This design was run with a modified .lib file in place of the original IHP SG13G2 PDK's. Gate delays, capacitances and power were changed (see the excerpt below), so these are not the results of the original IHP SG13G2. The PDK's .lef, .gds and wire RC files are unchanged.

[config.mk]
export PLATFORM = ihp-sg13g2
export DESIGN_NAME = mux_arb_nto1
export DESIGN_NICKNAME = d
export VERILOG_FILES = /design/src/rtl/mux_arb_nto1.sv
export SDC_FILE = /design/constraint.sdc
export NUM_CORES = 1
export LEC_CHECK = 0
export BUFFER_PORTS_ARGS = -buffer_cell sg13g2_buf_2
export CAP_MARGIN = 5
export CORE_MARGIN = 25
export CORE_UTILIZATION = 32
export CTS_BUF_LIST = sg13g2_buf_16
export DETAILED_ROUTE_END_ITERATION = 6
export LIB_FILES = /design/modified/sg13g2_stdcell_typ_1p20V_25C.lib
export PLACE_DENSITY = 0.67
export RECOVER_POWER = 25
export SLEW_MARGIN = 20
export SYNTH_ARGS = -nofsm -noshare
export SYNTH_HDL_FRONTEND = slang
export SYNTH_SLANG_ARGS = --single-unit
[constraint.sdc]
create_clock -name clk_in -period 1.6 [get_ports clk_in]
set_input_delay 0 -clock clk_in [delete_from_list [all_inputs] [get_ports clk_in]]
set_output_delay 0 -clock clk_in [all_outputs]
set_load 0.01 [all_outputs]
[src/rtl/mux_arb_nto1.sv]
// ---------------------------------------------------------------------------
// mux_arb_nto1 -- N-channel, W-bit arbitrating stream mux with a registered
// output stage.
//
// Each channel has its own valid/ready handshake. One channel is picked per
// load cycle and its beat is registered into q_out. The mode is chosen at
// run time:
//   mode_in = 00 fixed priority (lowest index wins)
//   mode_in = 01 round-robin (search starts at ptr, ptr moves past the winner)
//   mode_in = 10 manual (only channel sel_in may win)
//   mode_in = 11 reserved, behaves as 00
//
// Optional packet lock, enabled with `define MUX_ARB_PKT_LOCK_EN:
// a beat with last_in=0 locks arbitration onto its channel until that
// channel sends a beat with last_in=1.
//
// Ports:
//   clk_in   clock, rising edge
//   rst_in   synchronous reset, active-high
//   d_in     channel data, channel i at [i*W +: W]
//   vld_in   per-channel valid
//   last_in  per-channel end-of-packet (packet lock only)
//   rdy_out  per-channel ready (combinational)
//   sel_in   channel index for manual mode
//   mode_in  arbitration mode
//   q_out    registered output data
//   vld_out  output valid
//   ch_out   channel index of the beat in q_out
//   rdy_in   downstream ready
// ---------------------------------------------------------------------------
module mux_arb_nto1 #(
    parameter int N     = 4,
    parameter int W     = 8,
    parameter int SEL_W = 2
) (
    input  logic             clk_in,
    input  logic             rst_in,
    input  logic [N*W-1:0]   d_in,
    input  logic [N-1:0]     vld_in,
    input  logic [N-1:0]     last_in,
    output logic [N-1:0]     rdy_out,
    input  logic [SEL_W-1:0] sel_in,
    input  logic [1:0]       mode_in,
    output logic [W-1:0]     q_out,
    output logic             vld_out,
    output logic [SEL_W-1:0] ch_out,
    input  logic             rdy_in
);

    localparam logic [1:0] MODE_RR  = 2'b01;
    localparam logic [1:0] MODE_MAN = 2'b10;

    logic [SEL_W-1:0] ptr;
    logic [N-1:0]     elig;
    logic [N-1:0]     grant;
    logic [SEL_W-1:0] gnt_idx;
    logic             gnt_any;
    logic [W-1:0]     q_nxt;
    logic             load;

    // ptr is always < N, so a single conditional subtract gives the wrap.
    function automatic int rr_index(input logic [SEL_W-1:0] base, input int off);
        int s;
        s = int'(base) + off;
        return (s >= N) ? s - N : s;
    endfunction

    // The output register can take a new beat when empty or being drained.
    assign load = !vld_out || rdy_in;

`ifdef MUX_ARB_PKT_LOCK_EN
    logic             locked;
    logic [SEL_W-1:0] lock_ch;
`else
    // last_in only matters for packet lock.
    logic unused_last;
    assign unused_last = ^last_in;
`endif

    // Eligible set
    always_comb begin
        elig = '0;
        if (mode_in == MODE_MAN) begin
            // sel_in >= N matches no channel, leaving the set empty.
            for (int i = 0; i < N; i++)
                elig[i] = vld_in[i] && (int'(sel_in) == i);
        end else begin
            elig = vld_in;
        end
`ifdef MUX_ARB_PKT_LOCK_EN
        // A packet in flight overrides both mode and select.
        if (locked) begin
            for (int i = 0; i < N; i++)
                elig[i] = vld_in[i] && (int'(lock_ch) == i);
        end
`endif
    end

    // Grant: first eligible channel in search order
    always_comb begin
        gnt_any = 1'b0;
        gnt_idx = '0;
        if (mode_in == MODE_RR) begin
            for (int j = 0; j < N; j++) begin
                if (!gnt_any && elig[rr_index(ptr, j)]) begin
                    gnt_any = 1'b1;
                    gnt_idx = SEL_W'(rr_index(ptr, j));
                end
            end
        end else begin
            for (int i = 0; i < N; i++) begin
                if (!gnt_any && elig[i]) begin
                    gnt_any = 1'b1;
                    gnt_idx = SEL_W'(i);
                end
            end
        end
    end

    always_comb begin
        grant = '0;
        q_nxt = '0;
        for (int i = 0; i < N; i++) begin
            if (gnt_any && (int'(gnt_idx) == i)) begin
                grant[i] = 1'b1;
                q_nxt    = d_in[i*W +: W];
            end
        end
    end

    // No handshake may complete while reset is asserted: reset wins.
    always_comb begin
        rdy_out = '0;
        if (load && !rst_in)
            rdy_out = grant;
    end

    // Output stage and round-robin pointer
    always_ff @(posedge clk_in) begin
        if (rst_in) begin
            q_out   <= '0;
            vld_out <= 1'b0;
            ch_out  <= '0;
            ptr     <= '0;
        end else if (load) begin
            if (gnt_any) begin
                q_out   <= q_nxt;
                ch_out  <= gnt_idx;
                vld_out <= 1'b1;
                if (mode_in == MODE_RR)
                    ptr <= (int'(gnt_idx) == N-1) ? '0 : gnt_idx + 1'b1;
            end else begin
                vld_out <= 1'b0;
            end
        end
    end

`ifdef MUX_ARB_PKT_LOCK_EN
    always_ff @(posedge clk_in) begin
        if (rst_in) begin
            locked  <= 1'b0;
            lock_ch <= '0;
        end else if (load && gnt_any) begin
            locked  <= !last_in[gnt_idx];
            lock_ch <= gnt_idx;
        end
    end
`endif

endmodule

[ihp-sg13g2_excerpts/config.mk]
# Some lines of ihp-sg13g2/config.mk
# The design's config.mk overrides what is set with ?=.
export DONT_USE_CELLS += \
sg13g2_lgcp_1 \
sg13g2_sighold \
sg13g2_slgcp_1 \
sg13g2_dfrbp_2
export MIN_ROUTING_LAYER    ?= Metal2
export MAX_ROUTING_LAYER    ?= Metal5
[ihp-sg13g2_excerpts/tech.lef]
# Some lines of ihp-sg13g2/lef/sg13g2_tech.lef
LAYER Metal2
  TYPE ROUTING ;
  DIRECTION VERTICAL ;
  PITCH 0.48 ;
  WIDTH 0.20 ;
END Metal2
LAYER Metal3
  TYPE ROUTING ;
  DIRECTION HORIZONTAL ;
  PITCH 0.42 ;
  WIDTH 0.20 ;
END Metal3
LAYER Metal4
  TYPE ROUTING ;
  DIRECTION VERTICAL ;
  PITCH 0.48 ;
  WIDTH 0.20 ;
END Metal4
LAYER Metal5
  TYPE ROUTING ;
  DIRECTION HORIZONTAL ;
  PITCH 0.42 ;
  WIDTH 0.20 ;
END Metal5
# Some lines of ihp-sg13g2/lef/sg13g2_stdcell.lef
SITE CoreSite
  CLASS CORE ;
  SIZE 0.48 BY 3.78 ;
END CoreSite
[ihp-sg13g2_excerpts/setRC.tcl]
# Some lines of ihp-sg13g2/setRC.tcl
# Resistance in kohm and capacitance in pF, per um of wire. Final timing uses extracted values instead.
set_layer_rc -layer Metal2 -resistance 2.53519E-03 -capacitance 1.69121E-04
set_layer_rc -layer Metal3 -resistance 1.54329E-03 -capacitance 1.82832E-04
set_layer_rc -layer Metal4 -resistance 6.31424E-04 -capacitance 1.66454E-04
set_layer_rc -layer Metal5 -resistance 6.84051E-04 -capacitance 8.57431E-05
set_wire_rc -signal -resistance 2.07259E-03 -capacitance 1.73072E-04
set_wire_rc -clock -resistance 2.48603E-03 -capacitance 1.44812E-04
[ihp-sg13g2_excerpts/modified/cells.lib]
/* modified .lib: these are not the original PDK's values */
/* An excerpt, not the whole library; the values are the modified ones that the flow read. Cells:
   for some kinds of gate, the type with the most instances after synthesis of the first run. Some
   cells of the worst setup path after synthesis of the first run are included. Delay tables are
   given for some arcs of that path, cut to the rows and columns near its slews and loads. Where
   several tables fit an arc's edges, the slowest sets its delay; tables that set no delay on this
   path are left out. The other tables are samples, cut to their first index points. Everything else
   is left out. */
/* /design/modified/sg13g2_stdcell_typ_1p20V_25C.lib (modified) */
library (sg13g2_stdcell_typ_1p20V_25C) {
  delay_model : table_lookup;
  capacitive_load_unit (1,pf);
  leakage_power_unit : "1pW";
  time_unit : "1ns";
  voltage_unit : "1V";
  nom_voltage : 1.2;
  power_lut_template (POWER_7x7ds1) {
    variable_1 : input_transition_time;
    variable_2 : total_output_net_capacitance;
  }
  lu_table_template (TIMING_DELAY_7x7ds1) {
    variable_1 : input_net_transition;
    variable_2 : total_output_net_capacitance;
  }
  power_lut_template (passive_POWER_7x1ds1) {
    variable_1 : input_transition_time;
  }
  cell (sg13g2_a21oi_1) {
    area : 9.072;
    cell_leakage_power : 109.898;
    pin (Y) {
      direction : "output";
      function : "!((A1*A2)+B1)";
      max_capacitance : 0.3;
      internal_power () {
        related_pin : "B1";
        rise_power (POWER_7x7ds1) {
          index_1 ("0.0186, 0.0966");
          index_2 ("0.001, 0.0234");
          values ( \
            "0.00187406, 0.00224798", \
            "0.00182439, 0.00204001" \
          );
        }
      }
    }
    pin (A1) {
      direction : "input";
      capacitance : 0.00286322;
    }
    pin (A2) {
      direction : "input";
      capacitance : 0.00289702;
    }
    pin (B1) {
      direction : "input";
      capacitance : 0.00273438;
    }
  }
  cell (sg13g2_a221oi_1) {
    area : 14.5152;
    pin (Y) {
      direction : "output";
      function : "!((A1*A2)+(B1*B2)+C1)";
      max_capacitance : 0.3;
      timing () {
        related_pin : "B1";
        timing_sense : negative_unate;
        timing_type : combinational;
        when : "(A1 * !A2 * B2 * !C1)";
        cell_rise (TIMING_DELAY_7x7ds1) {
          index_1 ("0.0186, 0.0966, 0.174");
          index_2 ("0.001, 0.0234");
          values ( \
            "0.069668, 0.216249", \
            "0.0891366, 0.237944", \
            "0.103358, 0.256899" \
          );
        }
      }
    }
    pin (A1) {
      direction : "input";
      capacitance : 0.00281822;
    }
    pin (A2) {
      direction : "input";
      capacitance : 0.00285235;
    }
    pin (B1) {
      direction : "input";
      capacitance : 0.0027783;
    }
    pin (B2) {
      direction : "input";
      capacitance : 0.00286956;
    }
    pin (C1) {
      direction : "input";
      capacitance : 0.0027131;
    }
  }
  cell (sg13g2_and2_1) {
    area : 9.072;
    cell_leakage_power : 148.619;
    pin (X) {
      direction : "output";
      function : "(A*B)";
      max_capacitance : 0.3;
      timing () {
        related_pin : "A";
        timing_sense : positive_unate;
        timing_type : combinational;
        cell_rise (TIMING_DELAY_7x7ds1) {
          index_1 ("0.0186, 0.0966");
          index_2 ("0.001, 0.0234");
          values ( \
            "0.0868497, 0.176957", \
            "0.129018, 0.220401" \
          );
        }
      }
    }
    pin (A) {
      direction : "input";
      capacitance : 0.00205947;
    }
    pin (B) {
      direction : "input";
      capacitance : 0.00205426;
    }
  }
  cell (sg13g2_buf_8) {
    area : 23.5872;
    cell_leakage_power : 720.398;
    pin (X) {
      direction : "output";
      function : "A";
      max_capacitance : 2.4;
      timing () {
        related_pin : "A";
        timing_sense : positive_unate;
        timing_type : combinational;
        cell_fall (TIMING_DELAY_7x7ds1) {
          index_1 ("0.0186, 0.0966");
          index_2 ("0.001, 0.1872");
          values ( \
            "0.0731273, 0.149157", \
            "0.11623, 0.193663" \
          );
        }
      }
    }
    pin (A) {
      direction : "input";
      capacitance : 0.00676697;
    }
  }
  cell (sg13g2_dfrbpq_1) {
    area : 48.9888;
    cell_leakage_power : 530.937;
    pin (Q) {
      direction : "output";
      function : "IQ";
      max_capacitance : 0.3;
      timing () {
        related_pin : "CLK";
        timing_sense : non_unate;
        timing_type : rising_edge;
        cell_rise (TIMING_DELAY_7x7ds1) {
          index_1 ("0.0186, 0.0966, 0.174");
          index_2 ("0.001, 0.0234");
          values ( \
            "0.186011, 0.263652", \
            "0.230721, 0.309045", \
            "0.261267, 0.339448" \
          );
        }
      }
    }
    pin (CLK) {
      direction : "input";
      capacitance : 0.00221574;
      internal_power () {
        rise_power (passive_POWER_7x1ds1) {
          index_1 ("0.0186, 0.0966");
          values ( \
            "0.00684902, 0.00660951" \
          );
        }
      }
    }
    pin (D) {
      direction : "input";
      capacitance : 0.0011357;
    }
    pin (RESET_B) {
      direction : "input";
      capacitance : 0.00406933;
    }
    ff (IQ,IQN) {
      clear : "RESET_B'";
      clocked_on : "CLK";
      next_state : "D";
    }
  }
  cell (sg13g2_inv_1) {
    area : 5.4432;
    cell_leakage_power : 33.3917;
    pin (Y) {
      direction : "output";
      function : "!(A)";
      max_capacitance : 0.3;
      timing () {
        related_pin : "A";
        timing_sense : negative_unate;
        timing_type : combinational;
        cell_rise (TIMING_DELAY_7x7ds1) {
          index_1 ("0.0186, 0.0966, 0.174");
          index_2 ("0.001, 0.0234, 0.039");
          values ( \
            "0.01748, 0.0721624, 0.108916", \
            "0.0338584, 0.108272, 0.146491", \
            "0.0420404, 0.136876, 0.179551" \
          );
        }
      }
    }
    pin (A) {
      direction : "input";
      capacitance : 0.00252336;
    }
  }
  cell (sg13g2_mux2_1) {
    area : 18.144;
    cell_leakage_power : 145.34;
    pin (X) {
      direction : "output";
      function : "(!S*A0)+(S*A1)";
      max_capacitance : 0.3;
      timing () {
        related_pin : "S";
        timing_sense : positive_unate;
        timing_type : combinational;
        when : "(!A0 * A1)";
        cell_fall (TIMING_DELAY_7x7ds1) {
          index_1 ("0.0186, 0.0966, 0.174");
          index_2 ("0.001, 0.0234");
          values ( \
            "0.0898317, 0.144505", \
            "0.115138, 0.170001", \
            "0.133371, 0.18935" \
          );
        }
      }
      timing () {
        related_pin : "S";
        timing_sense : negative_unate;
        timing_type : combinational;
        when : "(A0 * !A1)";
        cell_fall (TIMING_DELAY_7x7ds1) {
          index_1 ("0.0186, 0.0966");
          index_2 ("0.001, 0.0234");
          values ( \
            "0.115044, 0.169888", \
            "0.142753, 0.197538" \
          );
        }
      }
      internal_power () {
        related_pin : "S";
        rise_power (POWER_7x7ds1) {
          index_1 ("0.0186, 0.0966");
          index_2 ("0.001, 0.0234");
          values ( \
            "0.00453838, 0.00472868", \
            "0.00449272, 0.00467336" \
          );
        }
      }
    }
    pin (A0) {
      direction : "input";
      capacitance : 0.00214102;
    }
    pin (A1) {
      direction : "input";
      capacitance : 0.00222115;
    }
    pin (S) {
      direction : "input";
      capacitance : 0.00388874;
    }
  }
  cell (sg13g2_nand2_1) {
    area : 7.2576;
    cell_leakage_power : 69.0588;
    pin (Y) {
      direction : "output";
      function : "!(A*B)";
      max_capacitance : 0.3;
      timing () {
        related_pin : "A";
        timing_sense : negative_unate;
        timing_type : combinational;
        cell_rise (TIMING_DELAY_7x7ds1) {
          index_1 ("0.0186, 0.0966, 0.174");
          index_2 ("0.001, 0.0234, 0.039");
          values ( \
            "0.0179472, 0.0686196, 0.102776", \
            "0.0345274, 0.102315, 0.13769", \
            "0.0428016, 0.129013, 0.168613" \
          );
        }
      }
    }
    pin (A) {
      direction : "input";
      capacitance : 0.00225103;
    }
    pin (B) {
      direction : "input";
      capacitance : 0.00232293;
    }
  }
  cell (sg13g2_nor2_2) {
    area : 10.8864;
    pin (Y) {
      direction : "output";
      function : "!(A+B)";
      max_capacitance : 0.3;
      timing () {
        related_pin : "A";
        timing_sense : negative_unate;
        timing_type : combinational;
        cell_fall (TIMING_DELAY_7x7ds1) {
          index_1 ("0.0966, 0.174");
          index_2 ("0.001, 0.0234, 0.039");
          values ( \
            "0.0361785, 0.0680548, 0.0841306", \
            "0.0466858, 0.0886431, 0.108841" \
          );
        }
      }
    }
    pin (A) {
      direction : "input";
      capacitance : 0.00470069;
    }
    pin (B) {
      direction : "input";
      capacitance : 0.0045395;
    }
  }
  cell (sg13g2_nor3_1) {
    area : 9.072;
    cell_leakage_power : 61.8047;
    pin (Y) {
      direction : "output";
      function : "!(A+B+C)";
      max_capacitance : 0.3;
    }
    pin (A) {
      direction : "input";
      capacitance : 0.00243889;
    }
    pin (B) {
      direction : "input";
      capacitance : 0.00244803;
    }
    pin (C) {
      direction : "input";
      capacitance : 0.002348;
    }
  }
  cell (sg13g2_o21ai_1) {
    area : 9.072;
    cell_leakage_power : 127.906;
    pin (Y) {
      direction : "output";
      function : "!((A1+A2)*B1)";
      max_capacitance : 0.3;
      timing () {
        related_pin : "A2";
        timing_sense : negative_unate;
        timing_type : combinational;
        cell_rise (TIMING_DELAY_7x7ds1) {
          index_1 ("0.0186, 0.0966");
          index_2 ("0.001, 0.0234");
          values ( \
            "0.0421083, 0.155782", \
            "0.0632861, 0.181434" \
          );
        }
      }
    }
    pin (A1) {
      direction : "input";
      capacitance : 0.00246123;
    }
    pin (A2) {
      direction : "input";
      capacitance : 0.00243864;
    }
    pin (B1) {
      direction : "input";
      capacitance : 0.00234303;
    }
  }
  cell (sg13g2_or2_1) {
    area : 9.072;
    cell_leakage_power : 117.193;
    pin (X) {
      direction : "output";
      function : "(A+B)";
      max_capacitance : 0.3;
      timing () {
        related_pin : "A";
        timing_sense : positive_unate;
        timing_type : combinational;
        cell_rise (TIMING_DELAY_7x7ds1) {
          index_1 ("0.0186, 0.0966");
          index_2 ("0.001, 0.0234, 0.039");
          values ( \
            "0.0394567, 0.0856387, 0.116042", \
            "0.0654713, 0.11202, 0.14246" \
          );
        }
      }
    }
    pin (A) {
      direction : "input";
      capacitance : 0.00182687;
    }
    pin (B) {
      direction : "input";
      capacitance : 0.00169987;
    }
  }
  cell (sg13g2_tiehi) {
    area : 7.2576;
    cell_leakage_power : 30.1944;
    pin (L_HI) {
      direction : "output";
      function : "1";
    }
  }
}
Results with the modified .lib:
; ---- After elaboration in Yosys (flattened, before gate mapping)
; Index checks and enable logic that the tools add are counted.
; W data, S select, Z words.
[totals]
wordCells = 107
regBits = 13
input_bits = 47
output_inout_bits = 15
[classes]
n_mux = 51
n_eq_ne = 8
reduce_logical = 28
n_addsub = 8
n_lt_le_gt_ge = 8
[ops]
columns = op, n
row1 = $lt A32 B4 Y1 const B, 4
row2 = $mux W32, 4
row3 = $mux W8, 4
row4 = $mux W1, 29
row5 = $mux W2, 8
row6 = $logic_and A1 B1 Y1, 15
row7 = $sub A3 B3 Y4 const B, 3
row8 = $eq A2 B2 Y1 const B, 5
row9 = $ge A3 B3 Y1 const B, 3
row10 = $bmux W1 S2, 4
row11 = $logic_not A1 Y1, 8
row12 = $mux W4, 2
row13 = $add A2 B2 Y3 const B, 2
row14 = $eq A2 B1 Y1 const B, 3
row15 = $logic_not A2 Y1, 2
row16 = $sub A2 B3 Y4 const B, 1
row17 = $add A2 B1 Y3 const B, 1
row18 = $ge A2 B3 Y1 const B, 1
row19 = $reduce_and A3 Y1, 1
row20 = $add A2 B1 Y2 const B, 1
row21 = $reduce_and A2 Y1, 1
row22 = $logic_or A1 B1 Y1, 1

; ---- Longest topological paths before layout
; Gate-level depths: netlist of the first run.
[logic_depth]
word_depth = 26
ltp_mapped = 8
mapped_depth_nobuf = 7

; ---- Worst setup path after synthesis of the first run
; No wires, ideal clock.
[synth_timing]
kind = reg2reg
start = register ptr[1]
end = register q_out[2]
synth_period_minus_slack_ns = 0.994
path_buffers = 1
slack_ns = 0.606
t_required_ns = 1.455
stages_incl_launch_ff = 9
t_arrival_ns = 0.849
setup_time_ns = 0.145
cell_sequence = dfrbpq_1 -> mux2_1 -> nor3_1 -> o21ai_1 -> a221oi_1 -> nor2_2 -> buf_8 -> mux2_1 -> o21ai_1
[synth_via]
elab_chain_len = 25
word_cells_on_any_way = 59
classes_between = add/sub: 7 / order compare: 4 / eq/ne: 3 / mux: 33 / reduce/logical: 12
[synth_rtl]
columns = item, line_no
row1 = start: declaration, 53  ; logic [SEL_W-1:0] ptr;
row2 = start signal: assignment, 151  ; ptr <= (int'(gnt_idx) == N-1) ? '0 : gnt_idx + 1'b1;
row3 = $sub A2 B3 Y4 / $ge A2 B3 Y1 (equally long branches), 65  ; return (s >= N) ? s - N : s;
row4 = $mux W32, 65
row5 = $bmux W1 S2, 105  ; if (!gnt_any && elig[rr_index(ptr, j)]) begin
row6 = $mux W1 (implied by the code) (2 in series), 105
row7 = $mux W1, 105
row8 = $mux W1, 103  ; if (mode_in == MODE_RR) begin
row9 = $logic_not A1 Y1, 105
row10 = $logic_and A1 B1 Y1, 105
row11 = (+5 left out), --
row12 = $mux W1, 103
row13 = $logic_not A1 Y1, 105
row14 = $logic_and A1 B1 Y1, 105
row15 = $mux W2, 105
row16 = $mux W2, 103
row17 = $logic_not A2 Y1, 124  ; if (gnt_any && (int'(gnt_idx) == i)) begin
row18 = $logic_and A1 B1 Y1, 124
row19 = $mux W8 (4 in series), 124
row20 = end signal: assignment, 147  ; q_out <= q_nxt;
row21 = end: declaration, 44  ; output logic [W-1:0] q_out,
; Several ways; a longest one is shown, not always the timed one. The select of a mux whose other input is x is not followed.
; A chain may end at the register's enable or synchronous reset.

; ---- Final worst setup path of the first run
[layout_timing]
start = register ptr[0]
end = output port rdy_out[0]
[layout_via]
elab_chain_len = 23
word_cells_on_any_way = 50
classes_between = add/sub: 7 / order compare: 4 / mux: 31 / reduce/logical: 8
[layout_rtl]
columns = item, line_no
row1 = $sub A2 B3 Y4 / $ge A2 B3 Y1 (equally long branches), 65
row2 = $mux W32, 65
row3 = $bmux W1 S2, 105
row4 = $mux W1 (implied by the code) (2 in series), 105
row5 = $mux W1, 105
row6 = $mux W1, 103
row7 = $logic_not A1 Y1, 105
row8 = $logic_and A1 B1 Y1, 105
row9 = (+6 left out), --
row10 = $logic_not A1 Y1, 105
row11 = $logic_and A1 B1 Y1, 105
row12 = $mux W2, 105
row13 = $mux W2, 103
row14 = $logic_not A2 Y1, 124
row15 = $logic_and A1 B1 Y1 (*), 124
row16 = $mux W1 (*), 124
row17 = $mux W4 (*), 134  ; if (load && !rst_in)
row18 = end: declaration, 41  ; output logic [N-1:0] rdy_out,
; Every way passes the cells marked *; elsewhere a longest branch is shown, timed or not. The select of a mux whose other input is x is not followed.

; ---- Use of the excerpt's cells after synthesis of the first run
[synth_cell_usage]
columns = lib_cell, n, area_um2
row1 = inv_1, 15, 81.6
row2 = dfrbpq_1, 13, 636.9
row3 = a21oi_1, 13, 117.9
row4 = nor3_1, 13, 117.9
row5 = o21ai_1, 13, 117.9
row6 = nand2_1, 12, 87.1
row7 = mux2_1, 10, 181.4
row8 = buf_8, 4, 94.3
row9 = nor2_2, 3, 32.7
row10 = and2_1, 3, 27.2
row11 = or2_1, 2, 18.1
row12 = a221oi_1, 1, 14.5
row13 = tiehi, 1, 7.3
row14 = types not in the excerpt (18), 43, 487.7
row15 = total, 146, 2022.6

; ---- Cell delays on the worst setup path before layout of the first run
; No wires, ideal clock.
[synth_path_start]
kind = reg2reg
launch_clock_arrival_ns = 0.0000
[synth_path_arcs]
columns = lib_cell, arc, edges, input_slew_ns, load_pF, cell_delay_ns, t_out_ns
row1 = dfrbpq_1, CLK to Q, rise to rise, 0.0000, 0.0065, 0.1944, 0.1944
row2 = mux2_1, S to X, rise to fall, 0.0455, 0.0025, 0.1282, 0.3225
row3 = nor3_1, B to Y, fall to rise, 0.0276, 0.0024, 0.0642, 0.3867
row4 = o21ai_1, B1 to Y, rise to fall, 0.0547, 0.0028, 0.0349, 0.4216
row5 = a221oi_1, B1 to Y, fall to rise, 0.0274, 0.0071, 0.1116, 0.5331
row6 = nor2_2, A to Y, rise to fall, 0.1147, 0.0224, 0.0713, 0.6044
row7 = buf_8, A to X, fall to fall, 0.0480, 0.0316, 0.1020, 0.7064
row8 = mux2_1, S to X, fall to fall, 0.0328, 0.0023, 0.0976, 0.8040
row9 = o21ai_1, A2 to Y, fall to rise, 0.0278, 0.0011, 0.0453, 0.8493
[synth_path_end]
t_arrival_ns = 0.8493
t_required_ns = 1.4548
slack_ns = 0.6055

Results with the modified .lib:
==> flow_summary.yaml, run 1 <==
routing:
  drt-metal2-wl_um: 2980
  vias_per_cell: 5.29
  dr.pass1.iters: 4
  first_iter_violations: 85
  antenna_left: 0
  dr_wl_metal3_um: 2390
  wirelength_um: 5440
  vias: 1170
  wl_metal4_um: 72
  wire_per_inst_um: 24.6
  drc: 0
clocking:
  ctsHoldBuffers: 0
  clkTransAtPathRegs_ns: 0.03
  cts_tree: "done"
  clock_path_buffers: 2
  htreeDepth: 1
  cts_root_buf: "buf_16"
  cts_setup_buffers: 0
  ctsResizeCount: 0
  cts_buffers: 3
  clock_sinks: 13
  insertion_delay_ns: 0.14
layout:
  syn_to_final_growth_pct: 33.4
  stdcell_area_um2: 2700
  drive_gt1_frac: 0.294
  num_antenna_cells: 0
  nets: 269
worst_setup_path:
  required_ns: 1.60
  crit_arrival_ns: 1.28
  rr_startpoint: "ptr[1]$_SDFFE_PP0P_"
  cp_max_fo: 6
  crit_path_start_kind: "flop"
  crit_start: "ptr[0]$_SDFFE_PP0P_"
  cp-end-kind: "primary output"
  path_class: "flop to primary output"
timing:
  fin_crit_ns: 1.28
  drv_fanout: 0
  tns_ns: 0
  layout_setup_ws_ns: 0.322
  finalSetupViolCount: 0
  relSlewSlack: 0.921
  rsz0062_at_grt: "false"
  clock.fmax_ghz: 0.783
  worst_slew_pin_slew_ns: 0.197
  slew_violations: 0
  finClkSkew_ns: 0.000959
  hold_viol: 0
  fin_crit_sh: 0.799
placed_design:
  gp_congestion: 0.513
  pre_cts_ws_ns: 0.351
  dpl_cell_area_um2: 2570
  io_buffers: 57
  hpwl_um: 4630
grt:
  track_usage: 0.0450
  grtUsagemetal4: 0
  grtUsagemetal2: 0.114
  grt_max_degree: 9
  grt_pass1_wl_um: 7930
  grt_pass1_vias: 1170
  overflow: 0
  use_metal3: 0.0715
  antenna_found_initial: 0
  busiest_layer: "Metal2"
power:
  vdd_drop_max_v: 0.00389
  power.density_nw_per_um2: 291
  power_mw: 0.784
  leakagePower_nw: 125
floorplan:
  core.rowCount: 20
  die_w_um: 130
  die_height_um: 130
  core_area_um2: 5950
  ios: 62
  start_util: 0.340
  taps: 0
  die_area_um2: 16800
synth:
  avgSynthCellArea_um2: 13.9
  synthDistinctLibCells: 31
  ys_seq_elements: 13
  yosysSeqAreaShare: 0.315
  syn_inst: 146
  syn_area_um2: 2020
  yosysWarnings: 1
hold_path:
  hold_start: "rst_in"
  hold_path_class: "primary input to flop"
job:
  maxCapViolations: 0
outcome:
  status: "completed"
==> kinds of logic (layout without fill, tap and decap cells) <==
kind of cell,after synthesis,count (layout),share of synthesized area
multiplexers,14,14,0.129
flip-flops,13,13,0.315
other,1,13,0.00359
AO/OA/AOI/OAI,39,39,0.190
buffers and inverters,20,83,0.0942
AND/OR/NAND/NOR,59,59,0.268
==> cell usage after synthesis, drive strengths merged <==
| master | instances | area share |
|---|---|---|
| a21oi | 14 | 0.065 |
| a221oi | 1 | 0.0072 |
| a22oi | 11 | 0.059 |
| and2 | 4 | 0.019 |
| and3 | 1 | 0.0063 |
| and4 | 1 | 0.0072 |
| buf | 5 | 0.054 |
| dfrbpq | 13 | 0.31 |
| inv | 15 | 0.040 |
| mux2 | 14 | 0.13 |
| nand2 | 12 | 0.043 |
| nand2b | 5 | 0.022 |
| nand3 | 2 | 0.0090 |
| nand3b | 1 | 0.0063 |
| nand4 | 1 | 0.0054 |
| nor2 | 9 | 0.038 |
| nor2b | 4 | 0.020 |
| nor3 | 14 | 0.066 |
| nor4 | 1 | 0.0054 |
| o21ai | 13 | 0.058 |
| or2 | 3 | 0.014 |
| or3 | 1 | 0.0063 |
| tiehi | 1 | 0.0036 |
==> layout make-up <==
type / instances / area, um2
tie: 13 / 94.3
inverter: 15 / 81.6
timing repair buffer: 64 / 555
clock inverter: 1 / 5.44
sequential: 13 / 637
multi-input combinational: 112 / 1190
fill: 406 / 3250
clock buffer: 3 / 136
==> final timing paths <==
check / end / slack (ns) / cells past startpoint
hold reg to reg: q_out[5]$_SDFFE_PP0P_ / 0.29 / 2
setup reg to reg: ptr[1]$_SDFFE_PP0P_ / 0.37 / 8
setup / recovery: rdy_out[0] / 0.32 / 7
hold / removal: vld_out$_SDFFE_PP0P_ / 0.03 / 2
==> report_power, final <==
| part | total [mW] | internal, mW | switching [mW] |
|---|---|---|---|
| registers | 0.307 | 0.298 | 0.00851 |
| logic | 0.187 | 0.0814 | 0.106 |
| clock network | 0.290 | 0.203 | 0.0862 |
==> layout by cell type, fill, tap and decap left out, drive strengths merged <==
| cell type | n |
|---|---|
| buf | 67 |
| inv | 16 |
| a21oi | 14 |
| nor3 | 14 |
| mux2 | 14 |
| o21ai | 13 |
| dfrbpq | 13 |
| tiehi | 13 |
| nand2 | 12 |
| a22oi | 11 |
| nor2 | 9 |
| nand2b | 5 |
| and2 | 4 |
| nor2b | 4 |
| or2 | 3 |
| nand3 | 2 |
| a221oi | 1 |
| nand4 | 1 |
| nor4 | 1 |
| nand3b | 1 |
| and3 | 1 |
| and4 | 1 |
| or3 | 1 |
==> routing by layer <==
layer   share of wire  vias up
Metal4          0.013        0
Metal3           0.44       11
Metal2           0.55      499
Metal5              0        -
Metal1              -      660
==> per-stage QoR <==
stage	cells	hold WS, ns	utilization
after floorplan	158	0.0531	-
after global placement	217	0.174	0.432
after detailed placement	217	0.179	0.432
after CTS	221	0.0209	0.455
after global routing	221	0.0332	0.453
final	221	0.0286	0.453
==> registers in the layout, summed over array words and instances (netlist names) <==
name     flops
ptr          2
q_out        8
vld_out      1
ch_out       2
==> critical path, cell delays in order, from the launching register on <==
cell and delay (ns):
dfrbpq_1 0.26, nand2b_1 0.06, mux2_1 0.11, nand3b_1 0.03
nor2b_1 0.19, buf_1 0.20, and3_1 0.19, buf_2 0.11
No activity file was read; power rests on OpenSTA's default activity.
==> run 2: changes to the inputs <==
Settings changed: PLACE_DENSITY 0.67 to 0.7.
Clock period 1.6 ns to 1.1 ns, I/O delays scaled along.
Results with the modified .lib:
==> run 2 against run 1 <==
  * The run now ends with setup timing unresolved
  * Flip-flop and latch count unchanged
  * Hold slack worse by 0.0012 ns
  * Wire length rose by 5.1%
  * Register-to-register slack worse by 0.37 ns
  * Critical path type unchanged
  * Critical endpoint unchanged
  * Highest routed layer unchanged
==> flow_summary.yaml, run 2 (synthesis gave the netlist of run 1 again) <==
layout:
  layout.cells.most_common_list: "buf_2 (54), buf_1 (21), inv_1 (16)"
  layout_commonest_cell: "buf_2"
  reg_top3: "q_out x8, ch_out x2, ptr x2"
  drive_gt1_frac: 0.343
  syn_to_final_growth_pct: 47.7
  fill_cells: 355
  nets: 287
  top_register: "q_out"
  largest_register_ffs: 8
  num_antenna_cells: 0
clocking:
  clkTransAtPathRegs_ns: 0.03
  clock_path_buffers: 2
  clock_sinks: 13
  insertion_delay_ns: 0.14
  htreeDepth: 1
  cts_buffers: 3
  cts_root_buf: "buf_16"
  cts_tree: "done"
  ctsHoldBuffers: 0
worst_setup_path:
  crit_path_start_kind: "flop"
  cp-end-kind: "primary output"
  path_cells: "mux2_1, nor3_2, o21ai_1, a221oi_1, nor2_2, buf_8, and3_1, buf_8"
  path_class: "flop to primary output"
  cp_slowest_cell: "dfrbpq_1"
  critPathMaxStageDelay_ns: 0.21
  critPathBufInv: 2
  cp_top_family: "simple AND/OR/NAND/NOR gates"
  crit_arrival_ns: 1.12
  required_ns: 1.10
  cp_max_fo: 5
  crit_path_frequent_cell: "buf_8"
grt:
  grt_pass1_vias: 1236
  grt_pass1_wl_um: 8110
  grt_max_degree: 9
  antenna_found_initial: 0
  overflow: 0
  track_usage: 0.0442
timing:
  rsz0062_at_grt: "true"
  clock.fmax_ghz: 0.896
  tns_ns: -0.0178
  slew_violations: 0
  finalSetupViolCount: 2
  fin_crit_ns: 1.12
  fin_crit_sh: 1.01
  finClkSkew_ns: 0.000990
  whs_ns: 0.0274
  relSlewSlack: 0.936
  layout_setup_ws_ns: -0.0158
  hold_viol: 0
  worst_slew_pin_slew_ns: 0.160
  drv_fanout: 0
job:
  maxCapViolations: 0
floorplan:
  die_w_um: 130
  core_area_um2: 5950
  die_area_um2: 16800
  core.rowCount: 20
  taps: 0
  start_util: 0.340
  ios: 62
  die_height_um: 130
routing:
  dr.pass1.iters: 4
  drc: 0
  wirelength_um: 5720
  dr_wl_metal3_um: 2430
  wl_metal4_um: 34
  vias_per_cell: 5.29
  antenna_left: 0
  vias: 1264
  drt-metal2-wl_um: 3260
  wire_per_inst_um: 23.9
  first_iter_violations: 72
placed_design:
  io_buffers: 57
  hpwl_um: 4690
  gp_congestion: 0.524
outcome:
  violations: "setup timing"
  status: "finished with violations"
power:
  vdd_drop_max_v: 0.00326
  power_mw: 1.20
  leakagePower_nw: 125
  power.density_nw_per_um2: 402
hold_path:
  hold_path_class: "primary input to flop"
## run 2: cell types whose count changed in the layout (fill, tap and decap cells not counted), moves of 3 or more
cell,previous run,this run
nor3_2,1,4
buf_2,50,54
buf_8,0,7
buf_1,14,21
nor3_1,13,10
## run 2: cell type report
class                           instances  area (um2)  area share
Multi-Input combinational cell        112        1220       0.410
Tie cell                               13        94.3      0.0316
Timing Repair Buffer                   82         807       0.270
Sequential cell                        13         639       0.214
Clock buffer                            3         136      0.0455
Clock inverter                          1        5.44     0.00182
Inverter                               15        81.6      0.0273
## run 2: report_power, final
part	internal, mW	total, mW	switching [mW]
combinational	0.160	0.332	0.171
clock	0.296	0.424	0.127
sequential	0.434	0.447	0.0129
total	0.891	1.20	0.312
## run 2: what timing repair did
action | in CTS | in global routing
resized for setup | 5 | 10
setup endpoints to repair | 6 | 15
pin swaps | 2 | 6
setup buffers | 2 | 10
## run 2: worst paths after layout
path	from	to	slack [ns]	cells past startpoint
worst max-delay path	ptr[1]$_SDFFE_PP0P_	rdy_out[0]	-0.02	8
worst max register to register	ptr[1]$_SDFFE_PP0P_	ptr[0]$_SDFFE_PP0P_	0	8
worst min register to register	q_out[6]$_SDFFE_PP0P_	q_out[6]$_SDFFE_PP0P_	0.29	2
worst min-delay path	rst_in	ch_out[1]$_SDFFE_PP0P_	0.03	2
## run 2: layer usage
layer,up-vias,track usage,share of wire
Metal2,550,0.114,0.57
Metal1,698,-,-
Metal5,-,0,0
Metal3,16,0.0680,0.42
Metal4,0,0,0.0059
## run 2: metrics by stage
step,utilization,cell area (um2),cells,setup slack (ns)
floorplan,-,2110,158,0.106
global placement,0.440,2620,223,0.00607
detailed placement,0.440,2620,223,0.00202
CTS,0.474,2820,229,-0.00237
global route,0.502,2990,239,-0.0839
finish,0.502,2990,239,-0.0158
==> run 3: changes to the inputs <==
Settings changed: ABC_AREA set to 1, PLACE_DENSITY 0.7 to 0.68.
Results with the modified .lib:
==> run 3 against run 2 <==
  * The run still ends with setup timing unresolved
  * Critical path depth increased by 7
  * Register-to-register slack worse by 0.07 ns
  * First-iteration DRC count fell by 32%
  * Sequential power up 4%
  * Via count increased by 20%
  * Final cell count grew 24%
  * Setup slack worse by 0.055 ns
  * Die area increased by 7.0%
  * Synthesized cell count rose by 29%
  * Global-route usage is 0.23 points higher
  * Largest cell class unchanged
  * Largest power group is now combinational logic
  * Highest routed layer unchanged
==> flow_summary.yaml, run 3 <==
power:
  power_frac_seq: 0.338
  power.density_nw_per_um2: 423
  switchingPower_mw: 0.412
  intPower_mw: 0.963
  vdd_drop_max_v: 0.00425
  p_comb_frac: 0.356
  clkPwrFrac: 0.306
  swShare: 0.300
  leakagePower_nw: 137
routing:
  drc: 0
  dr.pass1.iters: 4
  drt-metal2-wl_um: 3680
  antenna_left: 0
  wirelength_um: 6250
  dr_wl_metal3_um: 2460
  wire_per_inst_um: 21.0
  vias_per_cell: 5.13
  wl_metal4_um: 107
  vias: 1523
  first_iter_violations: 49
floorplan:
  start_util: 0.342
  die_w_um: 134
  die_height_um: 134
  core.rowCount: 21
  die_area_um2: 17900
  ios: 62
  taps: 0
  core_area_um2: 6590
worst_setup_path:
  cp_max_fo: 8
  crit_arrival_ns: 1.18
  cp-end-kind: "flop"
  crit_path_start_kind: "flop"
  crit_start: "ptr[0]$_SDFFE_PP0P_"
  rr_startpoint: "ptr[0]$_SDFFE_PP0P_"
  required_ns: 1.11
  path_class: "flop to flop"
clocking:
  cts_buffers: 3
  htreeDepth: 1
  clkTransAtPathRegs_ns: 0.03
  cts_root_buf: "buf_16"
  insertion_delay_ns: 0.14
  clock_sinks: 13
  cts_tree: "done"
  ctsHoldBuffers: 0
  clock_path_buffers: 2
timing:
  whs_ns: 0.0406
  tns_ns: -0.556
  worst_slew_pin_slew_ns: 0.172
  drv_fanout: 0
  clock.fmax_ghz: 0.854
  finalSetupViolCount: 13
  hold_viol: 0
  layout_setup_ws_ns: -0.0707
  rsz0062_at_grt: "true"
  fin_crit_ns: 1.17
  relSlewSlack: 0.931
  finClkSkew_ns: 0.00142
  slew_violations: 0
  fin_crit_sh: 1.06
job:
  maxCapViolations: 0
layout:
  drive_gt1_frac: 0.316
  stdcell_area_um2: 3250
  top_register: "q_out"
  reg_top3: "q_out x8, ch_out x2, ptr x2"
  layout_commonest_cell: "buf_2"
  largest_register_ffs: 8
  syn_to_final_growth_pct: 44.0
  finish.utilization: 0.493
  nets: 345
  layout.cells.most_common_list: "buf_2 (59), buf_1 (39), nand2_1 (29)"
  num_antenna_cells: 0
placed_design:
  gp_congestion: 0.509
  dpl_cell_area_um2: 2960
  io_buffers: 57
  pre_cts_ws_ns: -0.0723
  hpwl_um: 5300
synth:
  synthSimpleGateAreaFrac: 0.504
  synth_compound_area_frac: 0.0885
  ys_seq_elements: 13
  avgSynthCellArea_um2: 11.9
  muxShareOfSynthArea: 0
  synth_top_cell_by_area: "dfrbpq_1"
  synth.area.top_cells: "dfrbpq_1 (28%), nand3_1 (10%), nand2_1 (10%)"
  synthDistinctLibCells: 27
  yosysMostFrequentCell: "nand2_1"
  ys.flop_type: "dfrbpq_1"
  yosysSeqAreaShare: 0.282
  synth_top_area_share: 0.282
  yosysWarnings: 1
  syn_inst: 189
  synth_common_cells: "nand2_1 (32), nand3_1 (26), nor2_1 (16), inv_1 (15), nand4_1 (15)"
  syn_area_um2: 2260
  synth_xor_area_frac: 0.0129
  synth_comb_area_leader: "simple AND/OR/NAND/NOR gates"
grt:
  track_usage: 0.0466
  grt_max_degree: 9
  grt_pass1_wl_um: 9450
  grt_pass1_vias: 1541
  overflow: 0
  antenna_found_initial: 0
hold_path:
  hold_start: "rst_in"
  hold_path_class: "primary input to flop"
outcome:
  violations: "setup timing"
  status: "finished with violations"
[run 3: cell type report]
class	instances	area [um2]
Tie cell	13	94.3
Timing Repair Buffer	100	865
Clock inverter	1	5.44
Fill cell	420	3340
Multi-Input combinational cell	149	1400
Sequential cell	13	639
Clock buffer	3	136
Inverter	18	107
[run 3: worst max-delay path, stage by stage, from the launching register on]
cell and delay [ns]:
dfrbpq_2 0.25, xnor2_1 0.09, inv_1 0.03, nand3_1 0.07, nand2_2 0.04, nor2_2 0.03, nor2_2 0.03, nand2_2 0.04
nand2_2 0.04, nand2_2 0.07, buf_1 0.11, buf_8 0.09, nand3_1 0.03, nand2_1 0.04, nor3_2 0.06, nor2_2 0.02
[run 3: logic make-up after synthesis]
logic type	count (synthesis)
other	1
and+or+nand+nor	126
xor gates and xnor gates	2
AOI/OAI and AO/OA	21
DFF	13
buffers and inverters	26
[run 3: routing by layer]
metal | up-vias | global-route usage | part of all wire
Metal1 | 844 | - | -
Metal4 | 0 | 0.00155 | 0.017
Metal2 | 662 | 0.124 | 0.59
Metal5 | - | 0 | 0
Metal3 | 17 | 0.0676 | 0.39
[run 3: metrics by stage]
step,instances,power [mW]
floorplan,201,0.752
detailed placement,282,0.919
finish,297,1.38
global placement,282,0.914
CTS,296,1.37
global route,297,1.48
[run 3: power groups by stage]
stage	clock [mW]	combinational, mW	sequential (mW)
6_report	0.420	0.490	0.465
5_1_grt	0.445	0.559	0.471
4_1_cts	0.427	0.473	0.466
3_5_place_dp	0	0.451	0.468
3_3_place_gp	0	0.446	0.467
2_1_floorplan	0	0.275	0.478
[run 3: final timing paths]
check	slack, ns	cells after the start	to
worst max-delay path	-0.07	15	q_out[5]$_SDFFE_PP0P_
worst max register to register	-0.07	15	q_out[5]$_SDFFE_PP0P_
worst min-delay path	0.04	2	vld_out$_SDFFE_PP0P_
worst min register to register	0.33	2	q_out[4]$_SDFFE_PP0P_
[run 3: repair_timing]
item,CTS,global route
endpoints found under the hold margin,0,0
resized for setup,4,8
pin swaps,8,1
endpoints found under the setup margin,13,16
setup buffers,10,4
